`src/rtl/muldiv_unit.sv`:
```
// muldiv_unit: iterative one-bit-per-cycle multiply/divide unit producing the HI/LO pair
module muldiv_unit #(
  parameter int WIDTH = 32,
  parameter int CNT_W = 5
) (
  input  logic             clk,
  input  logic             reset,
  input  logic             start,
  input  logic [1:0]       op,
  input  logic [WIDTH-1:0] op_a,
  input  logic [WIDTH-1:0] op_b,
  input  logic             cancel,
  input  logic             wr_hi,
  input  logic             wr_lo,
  input  logic [WIDTH-1:0] wr_data,
  output logic             busy,
  output logic             done,
  output logic             div_zero,
  output logic [WIDTH-1:0] hi,
  output logic [WIDTH-1:0] lo
);
  typedef enum logic [1:0] {IDLE, RUN, FINISH} state_e;
  state_e             state_q;
  logic [CNT_W-1:0]   cnt_q;
  logic               is_div_q, neg_q, rneg_q;
  logic [WIDTH-1:0]   m_q;
  logic [2*WIDTH-1:0] acc_q, acc_d, prod;
  logic [WIDTH-1:0]   abs_a, abs_b, quo, rem;
  logic               sa, sb;
  logic [WIDTH:0]     sum;
  logic [WIDTH+1:0]   diff;
  // operand magnitudes, one shift-add / restoring-subtract step, and final sign correction
  always_comb begin
    sa    = ~op[0] & op_a[WIDTH-1];
    sb    = ~op[0] & op_b[WIDTH-1];
    abs_a = sa ? -op_a : op_a;
    abs_b = sb ? -op_b : op_b;
    sum   = {1'b0, acc_q[2*WIDTH-1:WIDTH]} + (acc_q[0] ? {1'b0, m_q} : '0);
    diff  = {1'b0, acc_q[2*WIDTH-1:WIDTH-1]} - {2'b0, m_q};
    acc_d = !is_div_q ? {sum, acc_q[WIDTH-1:1]} :
            diff[WIDTH+1] ? {acc_q[2*WIDTH-2:0], 1'b0} :
            {diff[WIDTH-1:0], acc_q[WIDTH-2:0], 1'b1};
    prod  = neg_q ? -acc_q : acc_q;
    quo   = neg_q ? -acc_q[WIDTH-1:0] : acc_q[WIDTH-1:0];
    rem   = rneg_q ? -acc_q[2*WIDTH-1:WIDTH] : acc_q[2*WIDTH-1:WIDTH];
  end
  // control FSM with registered handshake outputs and the architectural HI/LO registers
  always_ff @(posedge clk or negedge reset) begin
    if (!reset) begin
      state_q  <= IDLE;
      cnt_q    <= '0;
      is_div_q <= 1'b0;
      neg_q    <= 1'b0;
      rneg_q   <= 1'b0;
      m_q      <= '0;
      acc_q    <= '0;
      busy     <= 1'b0;
      done     <= 1'b0;
      div_zero <= 1'b0;
      hi       <= '0;
      lo       <= '0;
    end else begin
      done <= 1'b0;
      case (state_q)
        IDLE: begin
          if (start && !cancel) begin
            state_q  <= RUN;
            busy     <= 1'b1;
            cnt_q    <= '0;
            is_div_q <= op[1];
            neg_q    <= sa ^ sb;
            rneg_q   <= sa;
            m_q      <= op[1] ? abs_b : abs_a;
            acc_q    <= {{WIDTH{1'b0}}, op[1] ? abs_a : abs_b};
            div_zero <= op[1] && op_b == '0;
          end else if (!start) begin
            if (wr_hi) hi <= wr_data;
            if (wr_lo) lo <= wr_data;
          end
        end
        RUN: begin
          if (cancel) begin
            state_q <= IDLE;
            busy    <= 1'b0;
          end else begin
            acc_q <= acc_d;
            cnt_q <= cnt_q + 1'b1;
            if (&cnt_q) state_q <= FINISH;
          end
        end
        FINISH: begin
          state_q <= IDLE;
          busy    <= 1'b0;
          if (!cancel) begin
            done <= 1'b1;
            hi   <= is_div_q ? rem : prod[2*WIDTH-1:WIDTH];
            lo   <= !is_div_q ? prod[WIDTH-1:0] : div_zero ? '1 : quo;
          end
        end
        default: state_q <= IDLE;
      endcase
    end
  end
endmodule

```
`config.mk`:
```
export PLATFORM = asap7
export DESIGN_NAME = muldiv_unit
export DESIGN_NICKNAME = d
export VERILOG_FILES = /design/src/rtl/muldiv_unit.sv
export SDC_FILE = /design/constraint.sdc
export NUM_CORES = 1
export LEC_CHECK = 0
export ABC_AREA = 1
export BUFFER_PORTS_ARGS = -buffer_cell BUFx2_ASAP7_75t_R
export CAP_MARGIN = 0
export CELL_PAD_IN_SITES_DETAIL_PLACEMENT = 0
export CELL_PAD_IN_SITES_GLOBAL_PLACEMENT = 1
export CORE_AREA = 1 1 29.6 29.8
export CORNER = TC
export CTS_CLUSTER_SIZE = 25
export DETAILED_ROUTE_END_ITERATION = 7
export DIE_AREA = 0 0 30.6 30.8
export GPL_TIMING_DRIVEN = 0
export PLACE_DENSITY = 0.82
export SKIP_CTS_REPAIR_TIMING = 1
export SYNTH_ARGS = -nofsm -noshare
export SYNTH_HDL_FRONTEND = slang
export SYNTH_SLANG_ARGS = --single-unit
```
`constraint.sdc`:
```
# times in ps, capacitances in fF
create_clock -name clk -period 420 [get_ports clk]
set_input_delay 63 -clock clk [delete_from_list [all_inputs] [get_ports clk]]
set_output_delay 63 -clock clk [all_outputs]
set_load 1 [all_outputs]
```
## Word level (Yosys, flattened, before mapping)

Index checks and enable logic that the tools add are counted.

- $add $sub $neg: 8
- Multiply operators: 0
- Div/mod/pow operators: 0
- Order comparisons: 0
- Equality and inequality tests: 11
- Shift operators: 0
- Mux-type cells: 38
- Bitwise logic cells: 4
- Reduce and logical (&&, ||, !) cells: 15

Operator list:

| kind | number |
|---|---|
| 32-bit two-way mux | 18 |
| 64-bit two-way mux | 5 |
| 32-bit negation | 4 |
| 32-bit case mux with 2 select lines | 2 |
| 64-bit case mux with 2 select lines | 1 |
| 64-bit negation | 1 |
| 33-bit by 32-bit subtractor with 34-bit output | 1 |
| 32-bit by 32-bit adder with 33-bit output | 1 |
| 32-bit zero test | 1 |
| 2-bit != test (second input constant) | 8 |
| 5-bit AND reduction | 3 |
| 5-bit two-way mux | 2 |
| 5-bit case mux with 2 select lines | 1 |
| 2-bit two-way mux | 3 |
| 3-bit AND reduction | 2 |
| 5-bit by 1-bit adder with 5-bit output (second input constant) | 1 |
| 1-bit two-way mux | 4 |
| 2-bit case mux with 2 select lines | 1 |
| 2-bit AND reduction | 2 |
| 2-bit nonzero test | 2 |
| 3-bit != test (second input constant) | 1 |
| 1-bit case mux with 3 select lines | 1 |
| 3-bit nonzero test | 1 |
| 1-bit AND | 2 |
| other kinds (7) | 8 |

- Register bits after elaboration: 173
- Latch bits: 0
- RAM bits: 0
- Memory bits (read-only): 0
- Input port bits: 104
- Output and inout bits: 67
- Logic and storage cells: 88
- Memories: 0

## Longest topological paths before layout

Gate-level depths: netlist of the first run.

- Depth in word-level cells: 6
- Gate-level depth with buffers: 16

## Worst setup path after synthesis of the first run

OpenSTA, ideal clock, no wires.

- Path type: register -> register
- Start: reg acc_q[32]
- End: reg acc_q[53]
- Library setup time: 27.4 ps
- Arrival time: 369.4 ps
- Required time: 392.6 ps
- Setup slack: 23.2 ps
- Stages on the path, launching flop included: 15
- Period minus slack after synthesis: 396.8 ps
- Cell sequence: DFFASRHQNx1 > BUFx3 > INVx1 > NAND2x2 > FAx1 > NAND3x1 > AOI21x1 > AOI21x1 > INVx1 > NAND2x1 > AOI21x1 > OAI21x1 > AOI21x1 > NOR2x1 > OAI21x1

- Word-level cells in the longest chain between the ends: 5

RTL lines:

| what | RTL line | source |
|---|---|---|
| from (decl) | 27 | `logic [2*WIDTH-1:0] acc_q, acc_d, prod;` |
| from (signal assigned) | 74 | `acc_q <= {{WIDTH{1'b0}}, op[1] ? abs_a : abs_b};` |
| 33-bit by 32-bit subtractor with 34-bit output | 39 | `diff = {1'b0, acc_q[2*WIDTH-1:WIDTH-1]} - {2'b0, m_q};` |
| 64-bit two-way mux | 41 | `diff[WIDTH+1] ? {acc_q[2*WIDTH-2:0], 1'b0} :` |
| 64-bit two-way mux * | 40 | `acc_d = !is_div_q ? {sum, acc_q[WIDTH-1:1]} :` |
| 64-bit two-way mux * | 82 | `if (cancel) begin` |
| 64-bit case mux with 2 select lines * | 64 | `case (state_q)` |

Mark *: on every way between the ends. The rest lies on a longest branch, timed or not. The select of a mux whose other input is x is not followed.
A chain may end at the register's enable or synchronous reset.

## Worst setup path after layout of the first run

- Start: reg acc_q[0]
- End: reg acc_q[53]

- Word-level cells in the longest chain between the ends: 5

RTL lines:

| what | RTL line | source |
|---|---|---|
| 32-bit two-way mux | 38 | `sum = {1'b0, acc_q[2*WIDTH-1:WIDTH]} + (acc_q[0] ? {1'b0, m_q} : '0);` |
| 32-bit by 32-bit adder with 33-bit output | 38 |  |
| 64-bit two-way mux | 40 |  |
| 64-bit two-way mux | 82 |  |
| 64-bit case mux with 2 select lines | 64 |  |

Every way passes these cells. The select of a mux whose other input is x is not followed.

==> summary.md, run 1 <==
| Metric | Value |
|---|---|
| Critical setup path kind | register to register |
| Final TNS setup | 0 ps |
| Max-cap violations | 0 |
| Vias | 27,310 |
| CP required | 483 ps |
| Placed Area | 352.4 µm² |
| Slew @ Worst Pin | 153.2 ps |
| H-tree levels | 4 |
| Worst EP arrival | 483 ps |
| RSZ-0062 raised after global routing | true |
| Drt drc | 0 |
| Total gr overflow | 0 |
| Wire per inst | 2.823 µm |
| DR iter-0 viols | 434 |
| Status | finished clean |
| DR pass1 iterations | 4 |
| PortBufs | 168 |
| Post-synthesis instance area | 324.0 µm² |
| Synth cell count leaders | INVx1 (432), NOR2x1 (324), NAND2x1 (311) |
| CTS Root Buffer Type | BUFx8 |
| Register area share after synthesis | 20.24% |
| # rows | 106 |
| GRT Total Usage | 12.67% |
| Top FF cell, synth | DFFASRHQNx1 |
| Worst ir drop on vdd | 5.475 mV |
| Die area | 942.5 µm² |
| Ant diodes | 0 |
| NumNets Final | 3,407 |
| Area grow syn2layout | 13.53% |
| Slew headroom | 52.12% |
| Hold WS | 2.898 ps |
| CTS Sinks | 173 |
| Routed Antenna Nets | 0 |
| Asr flop ratio synth | 100.0% |
| Top post-synthesis cells by area | DFFASRHQNx1 (20%), AOI21x1 (9.3%), OAI21x1 (9.1%) |
| Core area | 817.6 µm² |
| Fin crit share | 99.94% |
| CP max FO | 10 |
| Crit. End Element | register |
| Yosys reg bits | 173 |
| Synth cell types | 48 |
| Clock Skew | 26.07 ps |
| Vert. Die Dim | 30.80 µm |
| Most common cell in the synthesized netlist | INVx1 |
| Worst-path clk slew | 20 ps |
| Share of cells above drive strength 1 | 28.06% |
| CP max stage delay | 59 ps |
| Synth top area share | 20.24% |
| TritonCTS buffer count | 17 |
| Final setup viols | 0 |
| CTS tree | done |
| Startpoint type of the worst setup path | register |
| Worst Hold Class | primary input to register |
| Syn avg cell area | 0.1125 µm² |
| Synth area leader | DFFASRHQNx1 |
| Final Hold Fails | 0 |
| First-pass GRT wire length | 14,350 µm |
| Routability congestion estimate from global placement | 0.6500 |
| Top cell by count, worst path | AOI21x1 |
| Clock Tree Buf Depth | 2 |
| Detail Placement HPWL | 8524 µm |
| Yosys warns | 1 |
| Cell area power density | 14,050 mW/mm² |
| Clock Latency Late Sink | 98 ps |
| Via density | 7.628 |
| Tmin final | 419.8 ps |
| Crit-path slowest cell | DFFASRHQNx1 |
| CP Cell Sequence | BUFx6f -> BUFx6f -> NOR2x2 -> INVx2 -> FAx1 -> NAND3x1 -> AOI21x1 -> AOI21x1 -> BUFx3 -> OAI21x1 -> AOI21x1 -> NAND2x1 -> AOI21x1 -> NOR2x1 -> OAI21x1 |
| Die Wd | 30.60 µm |
| Post-Route WL | 10,110 µm |
| Post-Layout Inst Area | 367.8 µm² |
| Vias in the first global route | 23,070 |
| Synth Instances | 2,879 |
| FMAX | 2382 MHz |
| Initial Util | 39.63% |
| Slew Limit Fails | 0 |
| Largest net degree at the start of global routing | 66 |
| IO Count | 171 |
| Pleak | 277.7 nW |
-- metal layers --
layer	wire (µm)	part of all wire, %	track usage [%]	up-vias
M7	0	0	0	-
M6	0	0	0	0
M5	346	3.4	2.916	0
M4	1240	12	3.396	191
M3	4826	48	25.16	1987
M2	3691	37	30.28	15120
M1	-	-	-	10010
-- sequential cells by signal (all words and copies together) (netlist names), 2 cells and up --
register	flops
acc_q	64
cnt_q	5
hi	32
lo	32
m_q	32
state_q	2
-- critical path: cells and delay by family, from the launching register on --
family | cells | cell delay (ps)
buf+inv | 4 | 92
fa+ha+maj | 1 | 31
flops | 1 | 59
simple gates | 4 | 73
compound gates | 6 | 133
-- layout make-up --
class | count | area, µm²
multi-input combinational | 2114 | 226.7
tie | 173 | 7.567
buffer | 138 | 12.01
fill | 4524 | 449.7
tap | 266 | 7.757
clock buffer | 17 | 5.307
sequential | 173 | 65.58
clock inverter | 15 | 3.835
timing repair buffer | 231 | 18.63
inverter | 453 | 20.46
-- where the power goes --
part,total (mW),leakage [nW],switching (mW),internal (mW)
logic,3.82,236,2.33,1.48
clock network,0.580,11.4,0.275,0.304
registers,0.771,30.4,0.155,0.617
total,5.17,278,2.76,2.41
-- cell families (layout without fill, tap and decap cells) --
family,after synthesis,in the layout,synth area share [%]
compound gates,978,978,33.49
xor+xnor,154,154,7.637
buf+inv,591,854,9.891
flops,173,173,20.24
simple gates,978,978,28.52
other cells,1,173,0.01350
fa+ha+maj,4,4,0.2070
-- cells in the final DEF, fill, tap and decap left out, types with 4 or more instances in the layout --
cell type    instances
INVx1              420
NOR2x1             322
NAND2x1            307
BUFx2              279
AOI21x1            258
OAI21x1            252
AO21x1             222
DFFASRHQNx1        173
TIEHIx1            173
OA21x2             140
AND2x2             125
XOR2x2             124
AND3x1              60
BUFx3               57
AOI22x1             54
NAND3x1             37
XNOR2x2             27
NAND2x2             26
INVx2               25
OR3x1               25
NOR2x2              21
BUFx6f              19
AO221x1             17
BUFx16f             16
NOR3x1              15
OR2x2               15
AND4x1              15
OA22x2              11
BUFx4f               7
OAI22x1              7
INVx3                6
AOI211x1             5
AO32x1               5
AO22x1               5
OR4x1                4
-- final timing paths --
| path | to | cells after the start | slack, ps | start |
|---|---|---|---|---|
| setup / recovery | acc_q[53] | 15 | 0.2 | acc_q[0] |
| hold / removal | lo[31] | 4 | 3 | wr_data[31] |
| setup reg to reg | acc_q[53] | 15 | 0.2 | acc_q[0] |
| hold reg to reg | busy | 1 | 56 | busy |
| max in group asynchronous | acc_q[46] | 4 | 286 | reset |
| min in group asynchronous | cnt_q[4] | 3 | 4 | reset |
-- per-stage QoR --
step / total power, mW / instances / setup WS (ps) / util, %
3_3_place_gp: 4.418 / 3485 / -40.30 / 43.00
5_1_grt: 5.321 / 3580 / -8.161 / 44.99
2_1_floorplan: 3.873 / 3051 / 23.19 / -
6_report: 5.167 / 3580 / 0.2455 / 44.99
3_5_place_dp: 4.434 / 3487 / -38.69 / 43.11
4_1_cts: 5.012 / 3519 / -47.52 / 44.23
(Power assumes the default switching activity.)
==> inputs of run 2 (changes only) <==
--- a/config.mk
+++ b/config.mk
@@ -10,13 +10,13 @@
 export CAP_MARGIN = 0
 export CELL_PAD_IN_SITES_DETAIL_PLACEMENT = 0
 export CELL_PAD_IN_SITES_GLOBAL_PLACEMENT = 1
-export CORE_AREA = 1 1 29.6 29.8
+export CORE_AREA = 1 1 31.6 31.8
 export CORNER = TC
 export CTS_CLUSTER_SIZE = 25
 export DETAILED_ROUTE_END_ITERATION = 7
-export DIE_AREA = 0 0 30.6 30.8
+export DIE_AREA = 0 0 32.6 32.8
 export GPL_TIMING_DRIVEN = 0
-export PLACE_DENSITY = 0.82
+export PLACE_DENSITY = 0.75
 export SKIP_CTS_REPAIR_TIMING = 1
 export SYNTH_ARGS = -nofsm -noshare
 export SYNTH_HDL_FRONTEND = slang
==> summary.md, run 2 (synthesis results as in run 1) <==
| Metric | Value |
|---|---|
| Status | finished with violations |
| Failing checks | negative setup slack |
| Worst ir drop on vdd | 6.975 mV (+27%) |
| Worst EP arrival | 481 ps (-2 ps) |
| H-tree levels | 4 (unchanged) |
| Clock Tree Buf Depth | 2 (unchanged) |
| DR pass1 iterations | 5 (+1) |
| Vias in the first global route | 23,080 (+0.030%) |
| Critical Path Start | acc_q[41] |
| Slew @ Worst Pin | 143.5 ps (-9.701 ps) |
| Final setup viols | 1 (+1) |
| DR iter-0 viols | 416 (-4.1%) |
| Top cell by count, worst path | AOI21x1 |
| FMAX | 2379 MHz (-0.16%) |
| Fin crit share | 100.1% (+0.16 points) |
| Sw frac | 53.07% (-0.36 points) |
| Worst Path Buf+Inv | 4 (unchanged) |
| Pwr Total | 5.192 mW (+0.49%) |
| PortBufs | 168 (unchanged) |
| Area grow syn2layout | 13.70% |
| Post-Route WL | 10,480 µm (+3.8%) |
| CP Cell Sequence | BUFx6f -> XNOR2x2 -> AOI21x1 -> INVx1 -> AOI21x1 -> OAI21x1 -> INVx2 -> OAI21x1 -> AOI21x1 -> BUFx3 -> NAND2x1 -> AOI21x1 -> NOR2x1 -> OAI21x1 |
| Largest net degree at the start of global routing | 66 (unchanged) |
| R2R depth | 14 (-1) |
| Die Wd | 32.60 µm (+6.5%) |
| Core area | 932.5 µm² (+14%) |
| Setup slack, reg-to-reg | -0.4 ps (about the same) |
| Share of cells above drive strength 1 | 28.22% (+0.16 points) |
| CP top delay family | compound AO/OA/AOI/OAI gates |
| Startpoint type of the worst setup path | register |
| CP max stage delay | 74 ps (+15 ps) |
| Final Non-Filler Cells | 3,603 (+0.64%) |
| Via density | 7.508 (-1.6%) |
| Vert. Die Dim | 32.80 µm (+6.5%) |
| Clock Power Share | 10.6% (-0.6 points) |
| Max FFs per register | 64 (unchanged) |
| Hold_sp | wr_data[13] |
| TritonCTS buffer count | 17 (unchanged) |
| Critical setup path kind | register to register |
| Wire length on M4 | 1137 µm (-8.3%) |
| RR Endpoint | acc_q[53] |
| Crit-path slowest cell | DFFASRHQNx1 |
| Crit. End Element | register |
| Initial Util | 34.74% (-4.9 points) |
| Detail Placement HPWL | 8865 µm (+4.0%) |
| Most frequent cells in the layout | INVx1 (418), NOR2x1 (322), NAND2x1 (308), BUFx2 (276), AOI21x1 (258) |
| Reg with most FFs | acc_q |
| Slew Limit Fails | 0 (unchanged) |
| Ant diodes | 0 (unchanged) |
| Final WS setup | -0.4321 ps (-0.6776 ps) |
| # rows | 113 (+6.6%) |
| M2 wire length | 3994 µm (+8.2%) |
| Tmin final | 420.4 ps (+0.6776 ps) |
| Area of the multi-input gates | 226.6 µm² (about the same) |
| Worst-path clk slew | 15 ps (-5 ps) |
| Wire per inst | 2.910 µm (+3.1%) |
| FILL cells | 5,029 (+11%) |
| Reg-to-reg startpoint | acc_q[41] |
| Clock Latency Late Sink | 93 ps (-4 ps) |
| First-pass GRT wire length | 14,730 µm (+2.7%) |
| Reg power frac | 14.9% (about the same) |
| Routability congestion estimate from global placement | 0.6447 (-0.82%) |
| Slew headroom | 55.15% (+3.0 points) |
| CP required | 481 ps (-2 ps) |
| Switch Pwr | 2.756 mW (-0.19%) |
| IO Count | 171 (unchanged) |
| Die area | 0.001069 mm² (+13%) |
| Worst Hold Class | primary input to register |
| Placed cells | 3,505 (+0.52%) |
| Final Hold Fails | 0 (unchanged) |
| Dpl ws | -42.54 ps (-3.853 ps) |
| Min-Delay Endpoint | hi[13] |
| Cell area power density | 14,090 mW/mm² (+0.33%) |
| NumNets Final | 3,414 (+0.21%) |
| Max-cap violations | 0 (unchanged) |
| Vias | 27,050 (-0.93%) |
| M3 routed WL | 5030 µm (+4.2%) |
| Most common cell after layout, fill and taps aside | INVx1 |
| Hold Path Cell Cnt | 3 (-1) |
| FF+latch area | 65.58 µm² (unchanged) |
| Hold WS | 2.582 ps (-0.3158 ps) |
| Drt drc | 0 (unchanged) |
| CTS Sinks | 173 (unchanged) |
| Clock Skew | 17.10 ps (-8.964 ps) |
| CTS Root Buffer Type | BUFx8 |
| CP max FO | 5 (-5) |
| CTS tree | done |
| Pleak | 279.1 nW (+0.50%) |
| Internal power | 2.436 mW (+1.3%) |
| Routed Antenna Nets | 0 (unchanged) |
| Comb pwr share | 74.5% (+0.7 points) |
| Total gr overflow | 0 (unchanged) |
| GRT Total Usage | 11.53% (-1.1 points) |
==> run 2: worst register-to-register path: stages, from the launching register on <==
cell and delay, ps:
DFFASRHQNx1 74, BUFx6f 28, XNOR2x2 44, AOI21x1 28
INVx1 17, AOI21x1 16, OAI21x1 20, INVx2 13
OAI21x1 14, AOI21x1 39, BUFx3 36, NAND2x1 12
AOI21x1 16, NOR2x1 18, OAI21x1 13
==> run 2: worst max-delay path by stage <==
| stage | slack [ps] | end | cells past startpoint |
|---|---|---|---|
| final | -0.4 | acc_q[53] | 14 |
| after global routing | -4 | acc_q[53] | 14 |
| after CTS | -47 | acc_q[61] | 14 |
| after detailed placement | -43 | acc_q[61] | 14 |
| after global placement | -43 | acc_q[53] | 14 |
| after floorplan | 23 | acc_q[53] | 14 |
==> run 2: area by class of cell <==
cell class              instances  share of cell area (%)
plain buffers                 138                   3.328
clock buffers                  20                   1.563
clock inverters                11                  0.6016
inverters                     453                   5.561
multi-input cells            2114                   61.52
flip-flops and latches        173                   17.80
well taps                     283                   2.240
tie cells                     173                   2.054
repair buffers                238                   5.335
==> run 2: through the flow <==
step	setup TNS (ps)	area (µm²)	util, %
after floorplan	0	331.5	-
after CTS	-715.5	361.4	38.75
final	-0.4321	368.4	39.51
after detailed placement	-666.6	353.4	37.90
after global routing	-5.324	368.4	39.51
after global placement	-671.0	352.0	37.75
==> run 2: layer usage <==
layer / vias to the layer above / GRT usage, % / share of wire (%)
M1: 10030 / - / -
M2: 15120 / 27.34 / 38
M3: 1717 / 23.08 / 48
M4: 189 / 3.093 / 11
M5: 2 / 2.636 / 2.9
M6: 2 / 0 / 0
M7: - / 0 / 0.10
==> run 2: power by group through the flow <==
| stage | registers [mW] | logic (mW) | clock network (mW) |
|---|---|---|---|
| 2_1_floorplan | 0.752 | 3.12 | 0 |
| 3_3_place_gp | 0.802 | 3.64 | 0 |
| 3_5_place_dp | 0.801 | 3.66 | 0 |
| 4_1_cts | 0.792 | 3.67 | 0.552 |
| 5_1_grt | 0.782 | 4.01 | 0.569 |
| 6_report | 0.776 | 3.87 | 0.548 |
==> inputs of run 3 (changes only) <==
--- a/config.mk
+++ b/config.mk
@@ -10,11 +10,11 @@
 export CAP_MARGIN = 0
 export CELL_PAD_IN_SITES_DETAIL_PLACEMENT = 0
 export CELL_PAD_IN_SITES_GLOBAL_PLACEMENT = 1
-export CORE_AREA = 1 1 31.6 31.8
+export CORE_AREA = 2.5 2.5 33.1 33.3
 export CORNER = TC
 export CTS_CLUSTER_SIZE = 25
 export DETAILED_ROUTE_END_ITERATION = 7
-export DIE_AREA = 0 0 32.6 32.8
+export DIE_AREA = 0 0 35.6 35.8
 export GPL_TIMING_DRIVEN = 0
 export PLACE_DENSITY = 0.75
 export SKIP_CTS_REPAIR_TIMING = 1
==> summary.md, run 3 (synthesis results as in run 1) <==
| Metric | Value |
|---|---|
| Final setup viols | 1 (unchanged) |
| CP max FO | 9 (+4) |
| CP Cell Sequence | INVx2 -> NAND2x1 -> INVx1 -> AOI21x1 -> INVx1 -> AOI21x1 -> OAI21x1 -> AOI21x1 -> OAI21x1 -> BUFx6f -> BUFx6f -> AO21x1 -> AOI21x1 -> OAI21x1 |
| Initial Util | 34.81% (+0.062 points) |
| Core area | 930.9 µm² (-0.18%) |
| Die Wd | 35.60 µm (+9.2%) |
| Largest net degree at the start of global routing | 67 (+1.5%) |
| Critical setup path kind | register to register |
| Vert. Die Dim | 35.80 µm (+9.1%) |
| Hold WS | 3.073 ps (+0.4917 ps) |
| R2R depth | 14 (unchanged) |
| Post-Layout Inst Area | 368.0 µm² (about the same) |
| Worst EP arrival | 478 ps (-4 ps) |
| Sw frac | 52.95% (-0.13 points) |
| Post-Route WL | 10,650 µm (+1.6%) |
| DR iter-0 viols | 506 (+22%) |
| Most frequent cells in the layout | INVx1 (422), NOR2x1 (321), NAND2x1 (308), BUFx2 (278), AOI21x1 (258) |
| Wire length on M4 | 1205 µm (+6.0%) |
| CP max stage delay | 74 ps (about the same) |
| Final WS setup | -0.04080 ps (+0.3913 ps) |
| Worst-path clk slew | 15 ps (about the same) |
| Clock Latency Late Sink | 92 ps (about the same) |
| # rows | 113 (unchanged) |
| PortBufs | 168 (unchanged) |
| First-pass GRT wire length | 14,920 µm (+1.3%) |
| Hold Path Cell Cnt | 3 (unchanged) |
| Slew @ Worst Pin | 167.8 ps (+24.30 ps) |
| GRT Total Usage | 9.772% (-1.8 points) |
| Vias | 27,290 (+0.89%) |
| Slew Limit Fails | 0 (unchanged) |
| Max FFs per register | 64 (unchanged) |
| Clock Power Share | 10.8% (+0.2 points) |
| Pleak | 278.6 nW (-0.15%) |
| Worst ir drop on vdd | 7.091 mV (+1.7%) |
| Total gr overflow | 0 (unchanged) |
| Startpoint type of the worst setup path | register |
| M3 routed WL | 5022 µm (-0.16%) |
| Switch Pwr | 2.736 mW (-0.69%) |
| RSZ-0062 raised after global routing | true |
| Top cell by count, worst path | AOI21x1 |
| CP required | 477 ps (-3 ps) |
| Most common cell after layout, fill and taps aside | INVx1 |
| Final Non-Filler Cells | 3,596 (-0.19%) |
| H-tree levels | 4 (unchanged) |
| Fin crit share | 100.0% (about the same) |
| Clock Tree Buf Depth | 2 (unchanged) |
| Dpl ws | -42.52 ps (+0.01860 ps) |
| Tmin final | 420.0 ps (-0.3913 ps) |
| Ant diodes | 0 (unchanged) |
| Detail Placement HPWL | 9099 µm (+2.6%) |
| Worst Hold Class | primary input to register |
| Drt drc | 0 (unchanged) |
| Routability congestion estimate from global placement | 0.6594 (+2.3%) |
| Reg with most FFs | acc_q |
| Routed Antenna Nets | 0 (unchanged) |
| Cell area power density | 14,040 mW/mm² (-0.36%) |
| Crit-path slowest cell | DFFASRHQNx1 |
| Wire per inst | 2.962 µm (+1.8%) |
| Max-cap violations | 0 (unchanged) |
| Clock Skew | 18.21 ps (+1.107 ps) |
| Internal power | 2.431 mW (-0.19%) |
| FMAX | 2381 MHz (about the same) |
| Via density | 7.590 (+1.1%) |
| IO Count | 171 (unchanged) |
| Die area | 0.001274 mm² (+19%) |
| Status | finished with violations |
| M2 wire length | 4103 µm (+2.7%) |
| Final Hold Fails | 0 (unchanged) |
| Placed cells | 3,505 (unchanged) |
| CTS tree | done |
| Crit. End Element | register |
| Comb pwr share | 74.3% (-0.2 points) |
| TritonCTS buffer count | 17 (unchanged) |
| Area grow syn2layout | 13.59% (about the same) |
| Slew headroom | 47.56% (-7.6 points) |
| Share of cells above drive strength 1 | 27.98% (-0.24 points) |
| CTS Sinks | 173 (unchanged) |
| Failing checks | negative setup slack |
| Reg power frac | 14.9% (about the same) |
| Placed Area | 353.4 µm² (unchanged) |
| NumNets Final | 3,406 (-0.23%) |
| Vias in the first global route | 22,950 (-0.52%) |
| DR pass1 iterations | 5 (unchanged) |
| CTS Root Buffer Type | BUFx8 |
-- run 3: changes by cell type in the layout (fill, tap and decap cells not counted), sizes merged --
cell and delta:
BUF -6, INV -1
-- run 3: power groups by stage --
stage	combinational (mW)	clock, mW	sequential, mW
3_5_place_dp	3.66	0	0.799
4_1_cts	3.67	0.561	0.789
2_1_floorplan	3.12	0	0.752
3_3_place_gp	3.64	0	0.800
6_report	3.84	0.558	0.771
5_1_grt	3.99	0.579	0.777
-- run 3: critical path: cells and delay by family, from the launching register on --
| kind | cells | cell delay [ps] |
|---|---|---|
| and+or+nand+nor | 1 | 19 |
| AOI/OAI and AO/OA | 8 | 166 |
| DFF | 1 | 74 |
| buffers and inverters | 5 | 119 |
-- run 3: cell type report --
cell class                      count  area, µm²
Buffer                            138      12.13
Clock buffer                       22      6.036
Clock inverter                     10      2.143
Fill cell                        5084      562.8
Inverter                          453      20.43
Multi-Input combinational cell   2114      226.7
Sequential cell                   173      65.58
Tap cell                          283      8.252
Tie cell                          173      7.567
Timing Repair Buffer              230      19.17
-- run 3: metrics by stage --
stage / utilization (%) / TNS, ps / power, mW
after global routing: 39.54 / -59.73 / 5.342
after detailed placement: 37.96 / -628.5 / 4.457
after floorplan: - / 0 / 3.873
after CTS: 38.84 / -669.4 / 5.016
after global placement: 37.82 / -559.3 / 4.444
final: 39.54 / -0.04080 / 5.168
-- run 3: worst paths after layout --
kind | start | to | slack [ps]
setup / recovery | acc_q[41] | acc_q[46] | -0.04
hold / removal | wr_data[13] | hi[13] | 3
setup reg to reg | acc_q[41] | acc_q[46] | -0.04
hold reg to reg | busy | busy | 57
max in group asynchronous | reset | hi[14] | 311
min in group asynchronous | reset | acc_q[14] | 6
-- run 3: per-layer routing --
| layer | vias to the layer above | part of all wire [%] | global-route usage [%] |
|---|---|---|---|
| M1 | 10010 | - | - |
| M2 | 15320 | 39 | 22.96 |
| M3 | 1787 | 47 | 19.25 |
| M4 | 176 | 11 | 2.962 |
| M5 | 2 | 3.0 | 2.297 |
| M6 | 0 | 0.019 | 0 |
| M7 | - | 0 | 0 |
